## config.mk

```make
export PLATFORM = ihp-sg13g2
export DESIGN_NAME = crm_clken_seq
export DESIGN_NICKNAME = d
export VERILOG_FILES = /design/src/rtl/crm_clken_seq.sv
export SDC_FILE = /design/constraint.sdc
export NUM_CORES = 1
export LEC_CHECK = 0
export BUFFER_PORTS_ARGS = -buffer_cell sg13g2_buf_4
export CAP_MARGIN = 10
export CELL_PAD_IN_SITES_DETAIL_PLACEMENT = 0
export CELL_PAD_IN_SITES_GLOBAL_PLACEMENT = 2
export CORE_UTILIZATION = 43
export DETAILED_ROUTE_END_ITERATION = 8
export PLACE_DENSITY = 0.91
export SYNTH_ARGS = -nofsm -noshare
export SYNTH_HDL_FRONTEND = slang
export SYNTH_SLANG_ARGS = --single-unit
```

## constraint.sdc

```tcl
create_clock -name ACLK -period 2.1 [get_ports ACLK]
set_clock_uncertainty 0.15 [all_clocks]
set_input_delay 0.105 -clock ACLK [delete_from_list [all_inputs] [get_ports ACLK]]
set_output_delay 0.105 -clock ACLK [all_outputs]
set_load 0.05 [all_outputs]
```

## src/rtl/crm_clken_seq.sv

```systemverilog
// Clock-enable and reset-sequencing manager on ACLK: per-channel divided enables and phases,
// ordered enable-aligned release of active-low resets, and per-channel soft reset.
module crm_clken_seq #(
  parameter int NUM_CH   = 2,
  parameter int DIV_W    = 4,
  parameter int RST_HOLD = 16,
  parameter int RST_GAP  = 4
) (
  input  logic                    ACLK,
  input  logic                    ARESET,
  input  logic [NUM_CH*DIV_W-1:0] DIV_CFG,
  input  logic [NUM_CH-1:0]       SRST_REQ,
  output logic [NUM_CH-1:0]       CLKEN,
  output logic [NUM_CH-1:0]       CLKPH,
  output logic [NUM_CH-1:0]       RESETN_OUT,
  output logic                    SEQ_DONE
);

  localparam int HW = $clog2(RST_HOLD) + 1;
  localparam int GW = $clog2(RST_GAP) + 1;
  localparam int KW = $clog2(NUM_CH) + 1;

  localparam logic [HW-1:0] HOLD_INIT = HW'(RST_HOLD);
  localparam logic [GW-1:0] GAP_INIT  = GW'(RST_GAP);
  localparam logic [KW-1:0] LAST_K    = KW'(NUM_CH - 1);

  typedef enum logic [1:0] {
    S_HOLD,
    S_WAIT,
    S_GAP,
    S_DONE
  } seq_state_t;

  logic [DIV_W-1:0]  cnt     [NUM_CH];
  logic [DIV_W-1:0]  div_act [NUM_CH];
  logic [NUM_CH-1:0] ph;
  logic [NUM_CH-1:0] clken;

  seq_state_t        state;
  logic [HW-1:0]     hold_cnt;
  logic [GW-1:0]     gap_cnt;
  logic [KW-1:0]     k;
  logic              seq_done;
  logic [NUM_CH-1:0] seq_rel;

  logic [NUM_CH-1:0] resetn;
  logic [NUM_CH-1:0] released;
  logic [NUM_CH-1:0] soft_act;
  logic [HW-1:0]     soft_cnt [NUM_CH];

  // Divider: cnt reloads from the divisor committed at the previous terminal count, so a
  // new DIV_CFG value never truncates or stretches a half-period that is already scheduled.
  always_ff @(posedge ACLK) begin
    // NOTE: every clocked assignment is non-blocking so all registers update from pre-edge values.
    if (ARESET) begin
      for (int i = 0; i < NUM_CH; i++) begin
        cnt[i]     <= DIV_CFG[i*DIV_W +: DIV_W];
        div_act[i] <= DIV_CFG[i*DIV_W +: DIV_W];
      end
      ph <= '0;
    end else begin
      for (int i = 0; i < NUM_CH; i++) begin
        if (cnt[i] == '0) begin
          cnt[i]     <= div_act[i];
          div_act[i] <= DIV_CFG[i*DIV_W +: DIV_W];
          ph[i]      <= ~ph[i];
        end else begin
          cnt[i] <= cnt[i] - DIV_W'(1);
        end
      end
    end
  end

  always_comb begin
    // NOTE: default first so no path through this block can leave a bit unassigned (no latch).
    clken = '0;
    for (int i = 0; i < NUM_CH; i++) begin
      clken[i] = (div_act[i] == '0) || ((cnt[i] == '0) && !ph[i]);
    end
  end

  // Sequencer: hold, then release channels in index order, each on its own enable strobe.
  always_ff @(posedge ACLK) begin
    if (ARESET) begin
      state    <= S_HOLD;
      hold_cnt <= HOLD_INIT;
      gap_cnt  <= '0;
      k        <= '0;
      seq_done <= 1'b0;
    end else begin
      case (state)
        S_HOLD: begin
          if (hold_cnt == '0) begin
            state <= S_WAIT;
            k     <= '0;
          end else begin
            hold_cnt <= hold_cnt - HW'(1);
          end
        end
        S_WAIT: begin
          if (|seq_rel) begin
            if (k == LAST_K) begin
              state    <= S_DONE;
              seq_done <= 1'b1;
            end else begin
              state   <= S_GAP;
              gap_cnt <= GAP_INIT;
            end
          end
        end
        S_GAP: begin
          if (gap_cnt == '0) begin
            state <= S_WAIT;
            k     <= k + KW'(1);
          end else begin
            gap_cnt <= gap_cnt - GW'(1);
          end
        end
        S_DONE:  state <= S_DONE;
        default: state <= S_HOLD;
      endcase
    end
  end

  always_comb begin
    seq_rel = '0;
    for (int i = 0; i < NUM_CH; i++) begin
      seq_rel[i] = (state == S_WAIT) && (k == KW'(i)) && clken[i];
    end
  end

  // Reset outputs: a soft request beats any release landing in the same cycle, and a request
  // coinciding with the sequencer strobe still marks the channel released so the order advances.
  always_ff @(posedge ACLK) begin
    if (ARESET) begin
      resetn   <= '0;
      released <= '0;
      soft_act <= '0;
      for (int i = 0; i < NUM_CH; i++) begin
        soft_cnt[i] <= '0;
      end
    end else begin
      for (int i = 0; i < NUM_CH; i++) begin
        if (SRST_REQ[i] && (released[i] || seq_rel[i])) begin
          resetn[i]   <= 1'b0;
          soft_act[i] <= 1'b1;
          soft_cnt[i] <= HOLD_INIT;
        end else if (seq_rel[i]) begin
          resetn[i] <= 1'b1;
        end else if (soft_act[i]) begin
          if (soft_cnt[i] != '0) begin
            soft_cnt[i] <= soft_cnt[i] - HW'(1);
          end else if (clken[i]) begin
            resetn[i]   <= 1'b1;
            soft_act[i] <= 1'b0;
          end
        end
        if (seq_rel[i]) begin
          released[i] <= 1'b1;
        end
      end
    end
  end

  assign CLKEN      = clken;
  assign CLKPH      = ph;
  assign RESETN_OUT = resetn;
  assign SEQ_DONE   = seq_done;

endmodule

```

## ihp-sg13g2_excerpts/config.mk

```make
# Some lines of ihp-sg13g2/config.mk
# A value set with ?= is a default, which the design's own settings replace.
export DONT_USE_CELLS += \
sg13g2_lgcp_1 \
sg13g2_sighold \
sg13g2_slgcp_1 \
sg13g2_dfrbp_2
export IO_PLACER_V ?= Metal2
export IO_PLACER_H ?= Metal3
export CORE_MARGIN ?= 17.5
export PLACE_DENSITY ?= 0.65
export MIN_ROUTING_LAYER    ?= Metal2
export MAX_ROUTING_LAYER    ?= Metal5
```

## ihp-sg13g2_excerpts/tech.lef

```lef
# Some lines of ihp-sg13g2/lef/sg13g2_tech.lef
LAYER Metal1
  TYPE ROUTING ;
  DIRECTION HORIZONTAL ;
  PITCH 0.42 ;
  WIDTH 0.16 ;
END Metal1
LAYER Metal2
  TYPE ROUTING ;
  DIRECTION VERTICAL ;
  PITCH 0.48 ;
  WIDTH 0.20 ;
END Metal2
LAYER Metal3
  TYPE ROUTING ;
  DIRECTION HORIZONTAL ;
  PITCH 0.42 ;
  WIDTH 0.20 ;
END Metal3
LAYER Metal4
  TYPE ROUTING ;
  DIRECTION VERTICAL ;
  PITCH 0.48 ;
  WIDTH 0.20 ;
END Metal4
LAYER Metal5
  TYPE ROUTING ;
  DIRECTION HORIZONTAL ;
  PITCH 0.42 ;
  WIDTH 0.20 ;
END Metal5
# Some lines of ihp-sg13g2/lef/sg13g2_stdcell.lef
SITE CoreSite
  CLASS CORE ;
  SIZE 0.48 BY 3.78 ;
END CoreSite
```

## ihp-sg13g2_excerpts/setRC.tcl

```tcl
# Some lines of ihp-sg13g2/setRC.tcl
# Resistance in kohm and capacitance in pF, per um of wire. Final timing uses extracted values instead.
set_layer_rc -layer Metal2 -resistance 2.53519E-03 -capacitance 1.69121E-04
set_layer_rc -layer Metal3 -resistance 1.54329E-03 -capacitance 1.82832E-04
set_layer_rc -layer Metal4 -resistance 6.31424E-04 -capacitance 1.66454E-04
set_layer_rc -layer Metal5 -resistance 6.84051E-04 -capacitance 8.57431E-05
set_wire_rc -signal -resistance 2.07259E-03 -capacitance 1.73072E-04
set_wire_rc -clock -resistance 2.48603E-03 -capacitance 1.44812E-04
```

## ihp-sg13g2_excerpts/cells.lib

```liberty
/* Parts of the Liberty data used for synthesis and timing (excerpt, values as in the source).
   Cells: for some kinds of gate, the type with the most instances after synthesis of the first run.
   It also covers part of the worst setup path after layout of the first run. Some of that path's
   arcs have their delay table, with only the index points near the path's slews and loads. The
   other tables are samples, cut to their first index points. Other cells, attributes and tables are
   omitted. */
/* ihp-sg13g2/lib/sg13g2_stdcell_typ_1p20V_25C.lib */
library (sg13g2_stdcell_typ_1p20V_25C) {
  delay_model : table_lookup;
  capacitive_load_unit (1,pf);
  leakage_power_unit : "1pW";
  time_unit : "1ns";
  voltage_unit : "1V";
  input_threshold_pct_fall : 50;
  input_threshold_pct_rise : 50;
  nom_temperature : 25;
  nom_voltage : 1.2;
  output_threshold_pct_fall : 50;
  output_threshold_pct_rise : 50;
  slew_lower_threshold_pct_fall : 20;
  slew_lower_threshold_pct_rise : 20;
  slew_upper_threshold_pct_fall : 80;
  slew_upper_threshold_pct_rise : 80;
  operating_conditions (sg13g2_stdcell_typ_1p20V_25C) {
    process : 1;
    temperature : 25;
    voltage : 1.2;
  }
  power_lut_template (POWER_7x7ds1) {
    variable_1 : input_transition_time;
    variable_2 : total_output_net_capacitance;
  }
  lu_table_template (TIMING_DELAY_7x7ds1) {
    variable_1 : input_net_transition;
    variable_2 : total_output_net_capacitance;
  }
  power_lut_template (passive_POWER_7x1ds1) {
    variable_1 : input_transition_time;
  }
  cell (sg13g2_a21oi_1) {
    area : 9.072;
    cell_leakage_power : 114.477;
    pin (Y) {
      direction : "output";
      function : "!((A1*A2)+B1)";
      internal_power () {
        related_pin : "B1";
        rise_power (POWER_7x7ds1) {
          index_1 ("0.0186, 0.0966, 0.174");
          index_2 ("0.001, 0.0234");
          values ( \
            "0.00220478, 0.00264468", \
            "0.00214634, 0.00240001", \
            "0.00229774, 0.00232475" \
          );
        }
      }
    }
    pin (A1) {
      direction : "input";
      capacitance : 0.00301392;
    }
    pin (A2) {
      direction : "input";
      capacitance : 0.00304949;
    }
    pin (B1) {
      direction : "input";
      capacitance : 0.00287829;
    }
  }
  cell (sg13g2_buf_1) {
    area : 7.2576;
    pin (X) {
      direction : "output";
      function : "A";
      timing () {
        related_pin : "A";
        timing_sense : positive_unate;
        timing_type : combinational;
        cell_rise (TIMING_DELAY_7x7ds1) {
          index_1 ("0.174, 0.3294");
          index_2 ("0.001, 0.0234, 0.039");
          values ( \
            "0.103788, 0.170779, 0.214343", \
            "0.132908, 0.202704, 0.246186" \
          );
        }
      }
    }
    pin (A) {
      direction : "input";
      capacitance : 0.00226339;
    }
  }
  cell (sg13g2_buf_4) {
    area : 14.5152;
    pin (X) {
      direction : "output";
      function : "A";
      timing () {
        related_pin : "A";
        timing_sense : positive_unate;
        timing_type : combinational;
        cell_rise (TIMING_DELAY_7x7ds1) {
          index_1 ("0.0966, 0.174");
          index_2 ("0.001, 0.0936, 0.156");
          values ( \
            "0.112562, 0.189354, 0.233147", \
            "0.142069, 0.221334, 0.264958" \
          );
        }
      }
    }
    pin (A) {
      direction : "input";
      capacitance : 0.00370215;
    }
  }
  cell (sg13g2_dfrbpq_1) {
    area : 48.9888;
    cell_leakage_power : 510.516;
    pin (Q) {
      direction : "output";
      function : "IQ";
      timing () {
        related_pin : "CLK";
        timing_sense : non_unate;
        timing_type : rising_edge;
        cell_fall (TIMING_DELAY_7x7ds1) {
          index_1 ("0.0186, 0.0966");
          index_2 ("0.001, 0.0234");
          values ( \
            "0.154285, 0.209118", \
            "0.191894, 0.246853" \
          );
        }
      }
    }
    pin (CLK) {
      direction : "input";
      capacitance : 0.00276968;
      internal_power () {
        rise_power (passive_POWER_7x1ds1) {
          index_1 ("0.0186, 0.0966, 0.174");
          values ( \
            "0.0110468, 0.0106605, 0.0106869" \
          );
        }
      }
    }
    pin (D) {
      direction : "input";
      capacitance : 0.00141962;
    }
    pin (RESET_B) {
      direction : "input";
      capacitance : 0.00508666;
    }
    ff (IQ,IQN) {
      clear : "RESET_B'";
      clocked_on : "CLK";
      next_state : "D";
    }
  }
  cell (sg13g2_nand2_1) {
    area : 7.2576;
    cell_leakage_power : 81.2456;
    pin (Y) {
      direction : "output";
      function : "!(A*B)";
    }
    pin (A) {
      direction : "input";
      capacitance : 0.00288593;
    }
    pin (B) {
      direction : "input";
      capacitance : 0.00297812;
    }
  }
  cell (sg13g2_nor2_1) {
    area : 7.2576;
    cell_leakage_power : 82.9235;
    pin (Y) {
      direction : "output";
      function : "!(A+B)";
    }
    pin (A) {
      direction : "input";
      capacitance : 0.00304068;
    }
    pin (B) {
      direction : "input";
      capacitance : 0.00291906;
    }
  }
  cell (sg13g2_o21ai_1) {
    area : 9.072;
    cell_leakage_power : 126.64;
    pin (Y) {
      direction : "output";
      function : "!((A1+A2)*B1)";
      timing () {
        related_pin : "A2";
        timing_sense : negative_unate;
        timing_type : combinational;
        cell_rise (TIMING_DELAY_7x7ds1) {
          index_1 ("0.0966, 0.174, 0.3294");
          index_2 ("0.001, 0.0234, 0.039, 0.0648");
          values ( \
            "0.0878974, 0.251992, 0.359716, 0.537206", \
            "0.108542, 0.286795, 0.394957, 0.572486", \
            "0.138326, 0.351492, 0.466028, 0.646014" \
          );
        }
      }
    }
    pin (A1) {
      direction : "input";
      capacitance : 0.00337155;
    }
    pin (A2) {
      direction : "input";
      capacitance : 0.0033406;
    }
    pin (B1) {
      direction : "input";
      capacitance : 0.00320963;
    }
  }
  cell (sg13g2_or4_1) {
    area : 14.5152;
    pin (X) {
      direction : "output";
      function : "(A+B+C+D)";
      timing () {
        related_pin : "A";
        timing_sense : positive_unate;
        timing_type : combinational;
        cell_fall (TIMING_DELAY_7x7ds1) {
          index_1 ("0.0186, 0.0966");
          index_2 ("0.001, 0.0234");
          values ( \
            "0.186325, 0.273292", \
            "0.21251, 0.299456" \
          );
        }
      }
    }
    pin (A) {
      direction : "input";
      capacitance : 0.00258785;
    }
    pin (B) {
      direction : "input";
      capacitance : 0.00249715;
    }
    pin (C) {
      direction : "input";
      capacitance : 0.00246439;
    }
    pin (D) {
      direction : "input";
      capacitance : 0.00238229;
    }
  }
}
```

# Use of the excerpt's cells after synthesis of the first run

Instances and area:

| cell type                     | number | area of all instances (sq um) |
|---|---|---|
| dfrbpq_1                      | 46     | 2253.5 |
| a21oi_1                       | 22     | 199.6 |
| o21ai_1                       | 21     | 190.5 |
| nand2_1                       | 21     | 152.4 |
| nor2_1                        | 21     | 152.4 |
| or4_1                         | 3      | 43.5 |
| buf_1                         | 3      | 21.8 |
| buf_4                         | 2      | 29.0 |
| types not in the excerpt (25) | 107    | 1215.5 |
| all cells                     | 246    | 4258.3 |

# Slew, load and delay along the final worst setup path of the first run

Loads are pin plus wire capacitance. Wire resistance can move a delay away from a plain table lookup.

Path type: register to output
Launch clock arrival: 0.2311 ns

Arcs:

| cell type | arc      | transitions  | wire delay to the input (ns) | input slew (ns) | output load (pF) | arc delay (ns) |
|---|---|---|---|---|---|---|
| dfrbpq_1  | CLK -> Q | rise -> fall | 0.0000                       | 0.0434          | 0.0184           | 0.2088 |
| or4_1     | A -> X   | fall -> fall | 0.0002                       | 0.0644          | 0.0205           | 0.2773 |
| o21ai_1   | A2 -> Y  | fall -> rise | 0.0003                       | 0.1021          | 0.0243           | 0.2604 |
| buf_1     | A -> X   | rise -> rise | 0.0004                       | 0.2652          | 0.0246           | 0.1928 |
| buf_4     | A -> X   | rise -> rise | 0.0003                       | 0.1080          | 0.0529           | 0.1597 |

Arrival: 1.3321 ns
Data required time: 1.8450 ns
Path slack: 0.5129 ns

==> flow_summary_export.csv, run 1 <==
group,metric,value,unit
placed_design,dp_slack,0.580,ns
cells_and_area,n_antenna_cell,0,
floorplanning,tap_cells,0,
power_and_ir_drop,ir_worst_vdd,3.17,mV
placed_design,place_area,4840,µm²
floorplanning,io_pins,19,
worst_setup_path,criticalPathCategory,"register to output port",
route,drt_drc_violations_left,0,
floorplanning,rows,25,
floorplanning,initial_core_util,0.456,
route,ant_nets,0,
synth,ys_seq_area_frac,0.529,
cells_and_area,fin_area,5140,µm²
cells_and_area,nets,343,
sta,tightest_slew,0.293,ns
worst_hold_path,min_from,"SRST_REQ[0]",
synth,synthCells,246,
global_routing,overflow,0,
worst_setup_path,cp-end-kind,"output port",
run,max_cap_viol_count,0,
floorplanning,die_height,135,µm
worst_setup_path,cp.arrival,1.33,ns
cells_and_area,area_delta_synth_final,20.7,%
cts,path_clk_slew,0.04,ns
worst_hold_path,holdPathStages,3,
sta,drv_fanout,0,
sta,holdWs,0.0726,ns
power_and_ir_drop,p_int,1.67,mW
sta,slew_headroom,0.883,
global_routing,grt_max_degree,9,
synth,synth_top_area_frac,0.529,
sta,fin_crit,1.59,ns
power_and_ir_drop,seqPwrFrac,0.654,
route,drtPass1Iterations,4,
sta,setup_viol_count_final,0,
sta,finalCritPeriodShare,0.756,
power_and_ir_drop,p_total,2.13,mW
cts,clk_latency,0.23,ns
cts,numClockSinks,46,
worst_hold_path,hold_class,"input port to register",
worst_setup_path,reg2regPathDepth,6,
route,wl_per_cell,19.8,µm
sta,hold_viol,0,
cts,htreeDepth,3,
power_and_ir_drop,power.density,415,nW/µm²
synth,ys.flop_type,"dfrbpq_1",
worst_setup_path,path_max_fanout,6,
synth,yosysWarnings,1,
power_and_ir_drop,sw_frac_of_total,0.218,
floorplanning,die_area,18100,µm²
cts,cts_resized,0,
route,drt-total-wl,6560,µm
synth,ys_top_cells_by_count,"dfrbpq_1 (46), a21oi_1 (22), nand2_1 (21), nor2_1 (21), o21ai_1 (21)",
sta,tns,0,ns
sta,clock.fmax,630,MHz
global_routing,antenna_found_initial,0,
global_routing,grt_pass1_wl,11100,µm
worst_setup_path,rrSetupSlack,0.56,ns
placed_design,portBuffers,18,
synth,synth_top_area_cell,"dfrbpq_1",
synth,synth.cell_area,4260,µm²
synth,yosysUniqueCellTypes,33,
worst_setup_path,critical_path.startpoint_type,"register",
power_and_ir_drop,power.share.clock,0.162,
cts,cts_buffers,9,
route,avgViaCountPerCell,5.54,
worst_setup_path,r2r-end,"soft_cnt[0][3]",
cells_and_area,final_layout_size_suffix_gt1_frac,0.0997,
route,drt_iter0_markers,70,
placed_design,dp_hpwl,4960,µm
power_and_ir_drop,p_leak,288,nW
floorplanning,coreArea,9340,µm²
placed_design,gp_congestion,0.436,
global_routing,track_usage,0.0553,
sta,setup_slack,0.513,ns
worst_setup_path,reg2reg_from,"cnt[0][0]",
global_routing,first_global_vias,1940,
cts,cts_root_buf,"buf_4",
cts,post_cts.repair.setup_buffers,0,
synth,synth.most_common_cell,"dfrbpq_1",
sta,grt_setup_unrepaired,"false",
cts,clock_path_buffers,2,
synth,synth.area.top_cells,"dfrbpq_1 (53%), mux2_1 (5.5%), a21oi_1 (4.7%), o21ai_1 (4.5%), nand2_1 (3.6%)",
cts,cts_tree,"built",
power_and_ir_drop,p_sw,0.465,mW
route,dr_total_vias,1833,
power_and_ir_drop,comb_power_share,0.184,
worst_setup_path,crit_required,1.85,ns
synth,ys_ff_latch,46,
sta,slew_viol_final,0,
synth,postSynthAreaPerCell,17.3,µm²
outcome,status,"completed",
floorplanning,die_w,135,µm
worst_hold_path,hold_end,"soft_act[0]",
per-layer routing:
metal / up-vias / track usage / routed length (µm)
Metal1: 1025 / - / -
Metal2: 789 / 0.139 / 3660
Metal3: 19 / 0.0877 / 2830
Metal4: 0 / 0 / 81
Metal5: - / 0 / 0
final cells by class:
class / instances / area, µm²
sequential: 46 / 2250
inverter: 15 / 87.1
clock inverter: 2 / 10.9
timing repair buffer: 35 / 475
tie: 46 / 334
multi-input combinational: 178 / 1850
clock buffer: 9 / 131
fill: 516 / 4200
sequential cells by signal, summed over array words and instances (netlist names):
name / cells
div_act: 8
hold_cnt: 5
RESETN_OUT: 2
k: 2
CLKPH: 2
state: 2
released: 1
cnt: 8
SEQ_DONE: 1
soft_cnt: 10
gap_cnt: 3
soft_act: 2
critical path, stage by stage, from the launching register on:
cell and delay (ns):
dfrbpq_1 0.21, or4_1 0.28, o21ai_1 0.26, buf_1 0.19, buf_4 0.16
timing repair:
action | in CTS | in global routing
setup endpoints to repair | 0 | 0
hold endpoints to repair | 19 | 0
hold buffers | 10 | 0
power by group through the flow:
stage	registers, mW	clock network [mW]	logic (mW)
after detailed placement	1.41	0	0.379
after global routing	1.41	0.404	0.441
after global placement	1.41	0	0.379
after floorplan	1.40	0	0.293
after CTS	1.39	0.365	0.393
final	1.39	0.346	0.393
logic make-up (layout without fill, tap and decap cells):
group | Yosys count | count (layout) | synth area share
AND/OR/NAND/NOR | 92 | 92 | 0.193
other | 1 | 46 | 0.00170
AO/OA/AOI/OAI | 68 | 68 | 0.169
XOR/XNOR | 5 | 5 | 0.0170
multiplexers | 13 | 13 | 0.0554
buffers and inverters | 21 | 61 | 0.0345
flip-flops | 46 | 46 | 0.529
cell usage in the layout (no fill, tap or decap), drive strengths merged, types with 4 or more instances in the layout:
| cell type | instances |
|---|---|
| nand2b | 7 |
| mux2 | 13 |
| tiehi | 46 |
| o21ai | 21 |
| nor4 | 4 |
| nor2 | 22 |
| inv | 17 |
| nand3 | 5 |
| xnor2 | 4 |
| dlygate4sd3 | 10 |
| nor3 | 8 |
| a221oi | 8 |
| a21oi | 24 |
| nor2b | 5 |
| buf | 34 |
| dfrbpq | 46 |
| a21o | 12 |
| or2 | 8 |
| nand2 | 21 |
stage by stage:
stage                     std cells  utilization
after floorplan                 291            -
after global routing            331        0.550
final                           331        0.550
after global placement          310        0.518
after detailed placement        310        0.518
after CTS                       331        0.550
worst max-delay path by stage:
stage,end,slack (ns),depth (start not counted),start
CTS,CLKEN[0],0.49,4,cnt[0][0]
global route,CLKEN[0],0.36,4,cnt[0][2]
finish,CLKEN[0],0.51,4,cnt[0][0]
detailed placement,soft_cnt[0][3],0.58,6,cnt[0][0]
global placement,soft_cnt[0][3],0.57,6,cnt[0][0]
floorplan,gap_cnt[1],0.71,6,cnt[0][0]
Note: power is estimated with default switching activity, not from simulation.
==> inputs of run 2 (changes only) <==
- CORE_UTILIZATION: 43 -> 37
- PLACE_DENSITY: 0.91 -> 0.84
- clock period: 2.1 -> 1.35 ns (I/O delays scaled with it)
==> run 2 against run 1 <==
Effect of this change: the flow now finishes with violations (negative setup slack); sequential cell count unchanged; global-route usage decreased by 0.45 points; combinational power increased by 79%; critical path type is now register to register; first-iteration DRC count increased by 27%; routed wire length increased by 5.2%; critical endpoint is now soft_cnt[0][1].
==> flow_summary_export.csv, run 2 (same netlist as run 1, synthesis figures left out) <==
group,metric,value,unit
floorplanning,coreArea,11300,µm²
power_and_ir_drop,comb_power_share,0.205,
global_routing,grt_max_degree,9,
cts,cts_root_buf,"buf_4",
route,drt-total-wl,6910,µm
cells_and_area,final_common_cell,"tiehi",
floorplanning,initial_core_util,0.378,
route,drtPass1Iterations,4,
worst_setup_path,crit_required,1.31,ns
cts,htreeDepth,3,
power_and_ir_drop,ir_worst_vdd,5.24,mV
power_and_ir_drop,p_leak,386,nW
worst_setup_path,critical_path.startpoint_type,"register",
cells_and_area,largest_reg_flops,10,
cts,numClockSinks,46,
route,drt_iter0_markers,89,
global_routing,antenna_found_initial,0,
route,drt_drc_violations_left,0,
worst_setup_path,criticalPathCategory,"register to register",
run,max_cap_viol_count,0,
cts,clock_path_buffers,2,
worst_setup_path,cp-end-kind,"register",
route,wl_metal3,3010,µm
sta,tightest_slew,0.264,ns
route,drt-metal2-wl,3810,µm
placed_design,placedCellCount,333,
cells_and_area,final_layout_size_suffix_gt1_frac,0.138,
route,maxUsedRoutingLayer,"Metal4",
cells_and_area,final_cells,363,
cts,path_clk_slew,0.05,ns
global_routing,first_global_vias,2021,
floorplanning,die_height,142,µm
sta,drv_fanout,0,
power_and_ir_drop,power.share.clock,0.162,
sta,slew_viol_final,0,
cells_and_area,top_register,"soft_cnt",
worst_setup_path,path_max_fanout,5,
floorplanning,die_area,20200,µm²
route,ant_nets,0,
placed_design,dp_hpwl,5180,µm
outcome,status,"finished, violations left",
floorplanning,io_pins,19,
power_and_ir_drop,seqPwrFrac,0.633,
route,dr_total_vias,1962,
floorplanning,rows,28,
worst_setup_path,slowest_stage,"or4_1",
route,wl_per_cell,19.0,µm
placed_design,dp_slack,0.0115,ns
outcome,violations,"negative setup slack",
worst_setup_path,path_cells,"or4_1 > o21ai_1 > buf_2 > buf_2 > buf_8 > a221oi_1 > xnor2_1 > nor2_1",
power_and_ir_drop,power.density,628,nW/µm²
route,wl_metal4,92,µm
cells_and_area,area_delta_synth_final,28.2,%
sta,setup_viol_count_final,3,
power_and_ir_drop,p_sw,0.761,mW
global_routing,track_usage,0.0508,
cts,clk_latency,0.23,ns
sta,slew_headroom,0.895,
global_routing,grt_pass1_wl,11400,µm
sta,clock.fmax,734,MHz
sta,setup_slack,-0.0118,ns
floorplanning,tap_cells,0,
cells_and_area,final_cell_mix,"tiehi (46), dfrbpq_1 (43), buf_1 (31)",
cells_and_area,n_antenna_cell,0,
placed_design,portBuffers,18,
power_and_ir_drop,p_int,2.67,mW
global_routing,overflow,0,
worst_setup_path,path_common_cell,"buf_2",
cts,cts_buffers,9,
cells_and_area,reg.largest.list,"soft_cnt (10), cnt (8), div_act (8)",
cts,cts_tree,"built",
sta,hold_viol,0,
sta,grt_setup_unrepaired,"true",
sta,finalCritPeriodShare,1.01,
floorplanning,die_w,142,µm
sta,fin_crit,1.36,ns
worst_setup_path,cp.arrival,1.32,ns
placed_design,gp_congestion,0.449,
worst_setup_path,slowest_delay,0.21,ns
power_and_ir_drop,sw_frac_of_total,0.222,
worst_hold_path,hold_class,"input port to register",
cells_and_area,nets,375,
route,avgViaCountPerCell,5.40,
-- run 2: changes by cell type in the layout (fill, tap and decap cells not counted), sizes merged --
cell	delta
buf	+32
-- run 2: layout make-up --
type                       count  area (µm²)
inverter                      15        87.1
timing repair buffer          67         760
clock buffer                   9         131
tie                           46         334
clock inverter                 2        10.9
multi-input combinational    178        1880
sequential                    46        2260
fill                         684        5820
-- run 2: power by group through the flow --
stage	logic, mW	clock network (mW)	registers, mW
finish	0.704	0.556	2.17
global route	0.789	0.638	2.19
CTS	0.670	0.582	2.17
detailed placement	0.636	0	2.20
global placement	0.634	0	2.19
floorplan	0.458	0	2.18
-- run 2: final timing paths --
path                    end  cells past startpoint           from  slack, ns
max reg2reg  soft_cnt[0][1]                      8      cnt[0][1]      -0.01
max          soft_cnt[0][1]                      8      cnt[0][1]      -0.01
min          soft_cnt[1][0]                      4         ARESET       0.03
min reg2reg   RESETN_OUT[0]                      2  RESETN_OUT[0]       0.14
-- run 2: metrics by stage --
stage | power, mW | hold slack, ns | setup TNS [ns] | util | instance area [µm²]
floorplan | 2.64 | -0.0107 | 0 | - | 4590
global placement | 2.83 | 0.0845 | 0 | 0.444 | 5010
detailed placement | 2.83 | 0.0885 | 0 | 0.444 | 5010
CTS | 3.42 | 0.0246 | -0.0341 | 0.474 | 5350
global route | 3.62 | 0.0225 | -1.01 | 0.484 | 5460
finish | 3.43 | 0.0286 | -0.0230 | 0.484 | 5460
-- run 2: metal layers --
metal | track usage | up-vias
Metal2 | 0.128 | 845
Metal1 | - | 1091
Metal4 | 0 | 0
Metal5 | 0 | -
Metal3 | 0.0806 | 26
-- run 2: timing repair --
item                                    CTS  global route
setup buffers                             2             8
hold endpoints to repair                 23             0
gates resized for setup                   5            13
pin swaps                                 3            11
hold buffers                             10             0
endpoints found under the setup margin    1            18
-- run 2: worst max-delay path, delay by kind of cell (launching register included) --
family | cells | cell delay (ns)
AO/OA/AOI/OAI | 2 | 0.22
XOR/XNOR | 1 | 0.12
buffers and inverters | 3 | 0.30
flip-flops | 1 | 0.19
AND/OR/NAND/NOR | 2 | 0.26
